--- src/rtl/spi_bus_arbiter.sv ---
`default_nettype none
// ============================================================================
// Module   : spi_bus_arbiter
// Purpose  : Shares one SPI byte engine between the flash loader (client 0) and
//            the SD/MMC controller (client 1), one chip-select transaction each.
// Options  : SPI_ARB_RR_EN - round-robin on tied claims (else client 0 priority)
// Revision : 1.0 - initial release
// ============================================================================

module spi_bus_arbiter #(
    parameter int CS_GAP = 2
) (
    input  logic       clk,
    input  logic       reset_n,

    input  logic       c0_claim,
    input  logic       c0_req,
    output logic       c0_ack,
    input  logic [7:0] c0_d,
    input  logic       c0_speed,
    output logic [7:0] c0_q,
    output logic       c0_cs_n,

    input  logic       c1_claim,
    input  logic       c1_req,
    output logic       c1_ack,
    input  logic [7:0] c1_d,
    input  logic       c1_speed,
    output logic [7:0] c1_q,
    output logic       c1_cs_n,

    output logic [1:0] grant,

    output logic       spi_req,
    input  logic       spi_ack,
    output logic [7:0] spi_d,
    input  logic [7:0] spi_q,
    output logic       spi_speed
);

    localparam logic [2:0] ST_SYNC = 3'd0;
    localparam logic [2:0] ST_IDLE = 3'd1;
    localparam logic [2:0] ST_OWN  = 3'd2;
    localparam logic [2:0] ST_BUSY = 3'd3;
    localparam logic [2:0] ST_GAP  = 3'd4;

    localparam int              GAP_W    = (CS_GAP > 1) ? $clog2(CS_GAP) : 1;
    localparam logic [GAP_W-1:0] GAP_LAST = GAP_W'(CS_GAP - 1);

    logic [2:0]       r_state;
    logic             r_owner;
    logic [GAP_W-1:0] r_gap_cnt;

    logic       w_c0_pend;
    logic       w_c1_pend;
    logic       w_any_claim;
    logic       w_own_claim;
    logic       w_own_pend;
    logic [7:0] w_own_d;
    logic       w_own_speed;
    logic       w_pick;
    logic       w_byte_done;

    always_comb begin
        w_c0_pend   = c0_req ^ c0_ack;
        w_c1_pend   = c1_req ^ c1_ack;
        w_any_claim = c0_claim | c1_claim;
        w_byte_done = (spi_ack == spi_req);
    end

    // Everything the owner presents, selected by the registered owner index.
    always_comb begin
        w_own_claim = c0_claim;
        w_own_pend  = w_c0_pend;
        w_own_d     = c0_d;
        w_own_speed = c0_speed;
        if (r_owner) begin
            w_own_claim = c1_claim;
            w_own_pend  = w_c1_pend;
            w_own_d     = c1_d;
            w_own_speed = c1_speed;
        end
    end

`ifdef SPI_ARB_RR_EN
    logic r_last_owner;

    // Starts at client 1 so that client 0 wins the first tie after reset.
    always_ff @(posedge clk or negedge reset_n) begin
        if (!reset_n) begin
            r_last_owner <= 1'b1;
        end else if (r_state == ST_IDLE && w_any_claim) begin
            r_last_owner <= w_pick;
        end
    end

    always_comb begin
        w_pick = c1_claim;
        if (c0_claim && c1_claim) begin
            w_pick = ~r_last_owner;
        end
    end
`else
    always_comb begin
        w_pick = ~c0_claim;
    end
`endif

    always_ff @(posedge clk or negedge reset_n) begin
        if (!reset_n) begin
            r_state   <= ST_SYNC;
            r_owner   <= 1'b0;
            r_gap_cnt <= '0;
            grant     <= 2'b00;
            c0_cs_n   <= 1'b1;
            c1_cs_n   <= 1'b1;
            spi_req   <= 1'b0;
        end else begin
            case (r_state)
                // The engine may have survived our reset mid-byte; adopt its
                // ack phase so a stale completion never reaches a client.
                ST_SYNC: begin
                    spi_req <= spi_ack;
                    r_state <= ST_IDLE;
                end
                ST_IDLE: begin
                    if (w_any_claim) begin
                        r_owner <= w_pick;
                        grant   <= w_pick ? 2'b10 : 2'b01;
                        c0_cs_n <= w_pick;
                        c1_cs_n <= ~w_pick;
                        r_state <= ST_OWN;
                    end
                end
                ST_OWN: begin
                    if (w_own_pend) begin
                        spi_req <= ~spi_req;
                        r_state <= ST_BUSY;
                    end else if (!w_own_claim) begin
                        grant     <= 2'b00;
                        c0_cs_n   <= 1'b1;
                        c1_cs_n   <= 1'b1;
                        r_gap_cnt <= '0;
                        r_state   <= ST_GAP;
                    end
                end
                ST_BUSY: begin
                    if (w_byte_done) begin
                        r_state <= ST_OWN;
                    end
                end
                ST_GAP: begin
                    if (r_gap_cnt == GAP_LAST) begin
                        r_state <= ST_IDLE;
                    end else begin
                        r_gap_cnt <= r_gap_cnt + GAP_W'(1);
                    end
                end
                default: begin
                    grant   <= 2'b00;
                    c0_cs_n <= 1'b1;
                    c1_cs_n <= 1'b1;
                    r_state <= ST_SYNC;
                end
            endcase
        end
    end

    // Engine data and speed only move when a byte is launched.
    always_ff @(posedge clk or negedge reset_n) begin
        if (!reset_n) begin
            spi_d     <= 8'h00;
            spi_speed <= 1'b0;
        end else if (r_state == ST_OWN && w_own_pend) begin
            spi_d     <= w_own_d;
            spi_speed <= w_own_speed;
        end
    end

    // Completion and read data go back to the owner only.
    always_ff @(posedge clk or negedge reset_n) begin
        if (!reset_n) begin
            c0_ack <= 1'b0;
            c0_q   <= 8'h00;
            c1_ack <= 1'b0;
            c1_q   <= 8'h00;
        end else if (r_state == ST_BUSY && w_byte_done) begin
            if (r_owner) begin
                c1_q   <= spi_q;
                c1_ack <= ~c1_ack;
            end else begin
                c0_q   <= spi_q;
                c0_ack <= ~c0_ack;
            end
        end
    end

endmodule

`default_nettype wire

--- config.mk ---
export PLATFORM = asap7
export DESIGN_NAME = spi_bus_arbiter
export DESIGN_NICKNAME = d
export VERILOG_FILES = /design/src/rtl/spi_bus_arbiter.sv
export SDC_FILE = /design/constraint.sdc
export NUM_CORES = 1
export LEC_CHECK = 0
export BUFFER_PORTS_ARGS = -buffer_cell BUFx3_ASAP7_75t_R
export CAP_MARGIN = 20
export CORE_ASPECT_RATIO = 0.5
export CORE_MARGIN = 2
export CORE_UTILIZATION = 30
export CORNER = BC
export DETAILED_ROUTE_END_ITERATION = 12
export MAX_ROUTING_LAYER = M5
export SYNTH_ARGS = -nofsm -noshare
export SYNTH_HDL_FRONTEND = slang
export SYNTH_SLANG_ARGS = --single-unit
--- constraint.sdc ---
# times in ps, capacitances in fF
create_clock -name clk -period 571 [get_ports clk]
set_clock_uncertainty 15 [all_clocks]
set_input_delay 28.55 -clock clk [delete_from_list [all_inputs] [get_ports clk]]
set_output_delay 28.55 -clock clk [all_outputs]
set_load 1 [all_outputs]
Word-level counts from Yosys, hierarchy flattened. Cells that the tools add are included.

Word-level logic and storage cells: 75. Bits in registers: 37. Output and inout port bits: 32.

Equal/unequal tests: 12. Add/sub/neg operators: 1. Mux-type cells: 27. Bitwise gates (word level): 9. Reduce and logical (&&, ||, !) cells: 13.

Operators by type and width (number): 2-to-1 mux 3 bit (5); case mux 3 bit (5 select lines) (1); != test 2 bit (second input constant) (6); 2-to-1 mux 1 bit (11); 2-to-1 mux 2 bit (4); 2-to-1 mux 8 bit (1); AND reduction 2 bit (4); AND reduction 4 bit (2); == test 3 x 2 -> 1 bit (second input constant) (2); inverter 1 bit (6); case mux 1 bit (3 select lines) (2); case mux 2 bit (3 select lines) (1); case mux 1 bit (2 select lines) (2); nonzero test 2 bit (2); == test 3 x 1 -> 1 bit (second input constant) (1); == test 3 bit (second input constant) (1); zero test 3 bit (1); != test 3 bit (second input constant) (1); AND reduction 3 bit (1); OR reduction 3 bit (1); logical AND 1 bit (2); bitwise XOR 1 bit (2); adder 1 bit (second input constant) (1); == test 1 bit (1); bitwise OR 1 bit (1).

Logic depth before layout (Yosys ltp).
Word-level depth: 4. Mapped depth: 7.

Least setup slack after synthesis. No wires, ideal clock.

Path type: register -> register. Start: register r_owner. End: register r_state[1]. Slack: 376.5 ps. Path buffers: 1. Data arrival time: 164.9 ps. Stages on the path, launching flop included: 7. Clock period less this slack: 194.5 ps. Path through: DFFASRHQNx1 > INVx2 > BUFx6f > AOI21x1 > OR5x1 > NAND2x1 > OA21x2.

Cells in the longest elaborated chain, start to end: 3. Elaborated cells on any way between the ends: 6. Those cells by class: 1 x eq/ne; 4 x mux; 1 x reduce/logical.

RTL lines: start, declared (line 51) `logic r_owner;`; start signal, assigned (line 128) `r_owner <= w_pick;`; 2-to-1 mux 1 bit (line 77) `if (r_owner) begin`; 2-to-1 mux 3 bit or != test 3 bit (tied branches); case mux 3 bit (5 select lines) or AND reduction 4 bit (tied branches); end signal, assigned (line 124) `r_state <= ST_IDLE;`; end signal, assigned (line 138) `r_state <= ST_BUSY;`; end signal, assigned (line 144) `r_state <= ST_GAP;`; end, declared (line 50) `logic [2:0] r_state;`.

Several ways; a longest one is shown, not always the timed one. A chain may end at the register's enable or synchronous reset.

Final worst setup path.
Start: register r_owner. End: register c0_q[6].

Cells in the longest elaborated chain, start to end: 2.

RTL lines: inverter 1 bit (no line); AND reduction 2 bit (no line); end signal, assigned (line 192) `c0_q <= spi_q;`; end, declared (line 21) `output logic [7:0] c0_q,`.

Every way passes these cells.

==> flow_summary.json <==
{
  "leakage_nw": 21.8,
  "rsz0062_at_grt": "false",
  "synth-seq-area-share": 0.479,
  "syn_to_final_growth_pct": 37.1,
  "layout_commonest_cell": "BUFx3",
  "cts_made_buffers": 5,
  "switching_share": 0.367,
  "fill_cells": 499,
  "crit_arrival_ps": 264,
  "drive_gt1_frac": 0.443,
  "ir_drop_mv": 2.22,
  "final_nets": 376,
  "vias": 2248,
  "clock-sinks": 37,
  "multi_input_comb_area_um2": 11.6,
  "synth-seq-cells": 37,
  "ant_nets": 0,
  "wl_um": 660,
  "num_io_pins": 65,
  "drt-pass1-iter-count": 2,
  "vias_per_cell": 5.72,
  "final_cell_mix": "BUFx3 (64), INVx1 (45), BUFx2 (42)",
  "intPower_mw": 0.362,
  "fin_ws_ps": 320,
  "gp_congestion": 0.615,
  "yosysWarnings": 1,
  "overflow": 0,
  "async_flop_share": 1.00,
  "cts_max_level": 2,
  "antenna_cells": 0,
  "crit_fanout": 22,
  "setup_viol": 0,
  "seq_power_share": 0.377,
  "startpoint_type": "flip-flop",
  "cts_root_buf": "BUFx4",
  "die_area_um2": 197,
  "dp_cells": 345,
  "max_freq_mhz": 3980,
  "die_w_um": 18.0,
  "clk_latency_ps": 41,
  "worst_pin_slew_ps": 123,
  "wl_m3_um": 317,
  "syn_inst": 205,
  "num_rows": 25,
  "drv_cap": 0,
  "path_cells": "INVx2, OR5x1, NAND2x1, OA21x2",
  "outcome": "finished clean",
  "required_ps": 584,
  "hold_class": "input pin to flip-flop",
  "drt_iter0_drc": 33,
  "slowest_delay_ps": 82,
  "finalCritPeriodShare": 0.440,
  "m4_length_um": 54,
  "yosys.cell_types.count": 28,
  "post_drt_wl_per_cell_um": 1.68,
  "first_global_vias": 2293,
  "cts_setup_buffers": 0,
  "slowest_stage": "OR5x1",
  "tritoncts": "built",
  "cts_buffer_depth": 2,
  "numPortBuffers": 64,
  "crit_type": "flip-flop to flip-flop",
  "place_ws_ps": 323,
  "die_h_um": 11.0,
  "period_minus_slack_ps": 251,
  "grt_use_total": 0.0539,
  "powerDensity_nw_per_um2": 14200,
  "combPwrFrac": 0.513,
  "maxSlewHeadroom": 0.616,
  "synth-main-ff-cell": "DFFASRHQNx1",
  "grt_pass1_wl_mm": 1.07,
  "start_util": 0.313,
  "whs_ps": 7.41,
  "m2_length_um": 233,
  "design_power_total_mw": 0.572,
  "syn_avg_cell_area_um2": 0.143,
  "finalHoldViolations": 0,
  "register_area_um2": 14.0,
  "slew_viol_final": 0,
  "grt_max_degree": 36,
  "fin_cells": 393,
  "netlist_area_um2": 29.3,
  "clk_transition_reported_paths_ps": 16,
  "core_um2": 93.7,
  "power.share.clock": 0.109,
  "tns_ps": 0,
  "end_kind": "flip-flop",
  "power_switching_mw": 0.210,
  "place_hpwl_um": 507,
  "drcViolationCount": 0
}
[power groups by stage]
stage / Combinational (mW) / Clock (mW) / Sequential [mW]
finish: 0.294 / 0.0626 / 0.216
floorplan: 0.230 / 0 / 0.204
CTS: 0.297 / 0.0647 / 0.216
global route: 0.309 / 0.0665 / 0.219
detailed placement: 0.285 / 0 / 0.219
global placement: 0.281 / 0 / 0.218
[synthesized netlist by cell type, types with 3 or more instances]
cell	instances	area share
INVx1	45	0.067
DFFASRHQNx1	37	0.48
NAND2x1	30	0.090
OA21x2	19	0.066
AOI21x1	14	0.056
OA211x2	10	0.040
XNOR2x1	5	0.030
AND4x1	4	0.014
AO21x1	4	0.012
BUFx6f	4	0.020
AND2x4	3	0.015
NOR2x1	3	0.0090
OR5x1	3	0.012
[timing repair]
action                    in CTS  in global routing
hold buffers                  41                  0
hold endpoints to repair      64                  0
resized for setup              0                  0
[layer usage]
metal | GRT usage | part of all wire
M5 | 0.0221 | 0.083
M7 | - | 0
M4 | 0.0179 | 0.082
M2 | 0.0775 | 0.35
M6 | - | 0
M3 | 0.0849 | 0.48
[worst max-delay path: cells and delay by family, from the launching register on]
family,cells,cell delay [ps]
AND/OR/NAND/NOR,2,103
flip-flops,1,59
buffers and inverters,1,37
AO/OA/AOI/OAI,1,18
[logic make-up after synthesis]
kind of cell / share of synthesized area
xor gates and xnor gates: 0.0299
other: 0.00149
AOI/OAI and AO/OA: 0.194
DFF: 0.479
and+or+nand+nor: 0.174
buffers and inverters: 0.122
[registers in the layout, summed over array words and instances (netlist names)]
name	flops
c0_q	8
c1_q	8
spi_d	8
r_state	3
grant	2
c0_ack	1
c0_cs_n	1
c1_ack	1
c1_cs_n	1
r_gap_cnt	1
r_owner	1
spi_req	1
spi_speed	1
[area by class of cell]
type | instances | area share
sequential | 37 | 0.349
inverter | 47 | 0.0519
tap | 50 | 0.0363
multi-input combinational | 110 | 0.290
clock buffer | 7 | 0.0189
timing repair buffer | 105 | 0.214
tie | 37 | 0.0403
[through the flow]
| stage | util | instance area, um2 |
|---|---|---|
| after floorplan | - | 30.9 |
| after global placement | 0.389 | 36.4 |
| after detailed placement | 0.389 | 36.4 |
| after CTS | 0.429 | 40.2 |
| after global routing | 0.429 | 40.2 |
| final | 0.429 | 40.2 |
[final timing paths]
| kind | start | cells after the start | to | slack, ps |
|---|---|---|---|---|
| worst max register to register | r_owner$_DFFE_PN0P_ | 4 | c0_q[6]$_DFFE_PN0P_ | 320 |
| worst min register to register | spi_d[0]$_DFFE_PN0P_ | 1 | spi_d[0]$_DFFE_PN0P_ | 24 |
| max in group asynchronous | reset_n | 5 | c1_q[0]$_DFFE_PN0P_ | 478 |
| worst min-delay path | c0_d[7] | 5 | spi_d[7]$_DFFE_PN0P_ | 7 |
| worst max-delay path | r_owner$_DFFE_PN0P_ | 4 | c0_q[6]$_DFFE_PN0P_ | 320 |
| min in group asynchronous | reset_n | 5 | c0_cs_n$_DFFE_PN1P_ | 9 |
No activity file was read; power rests on OpenSTA's default activity.
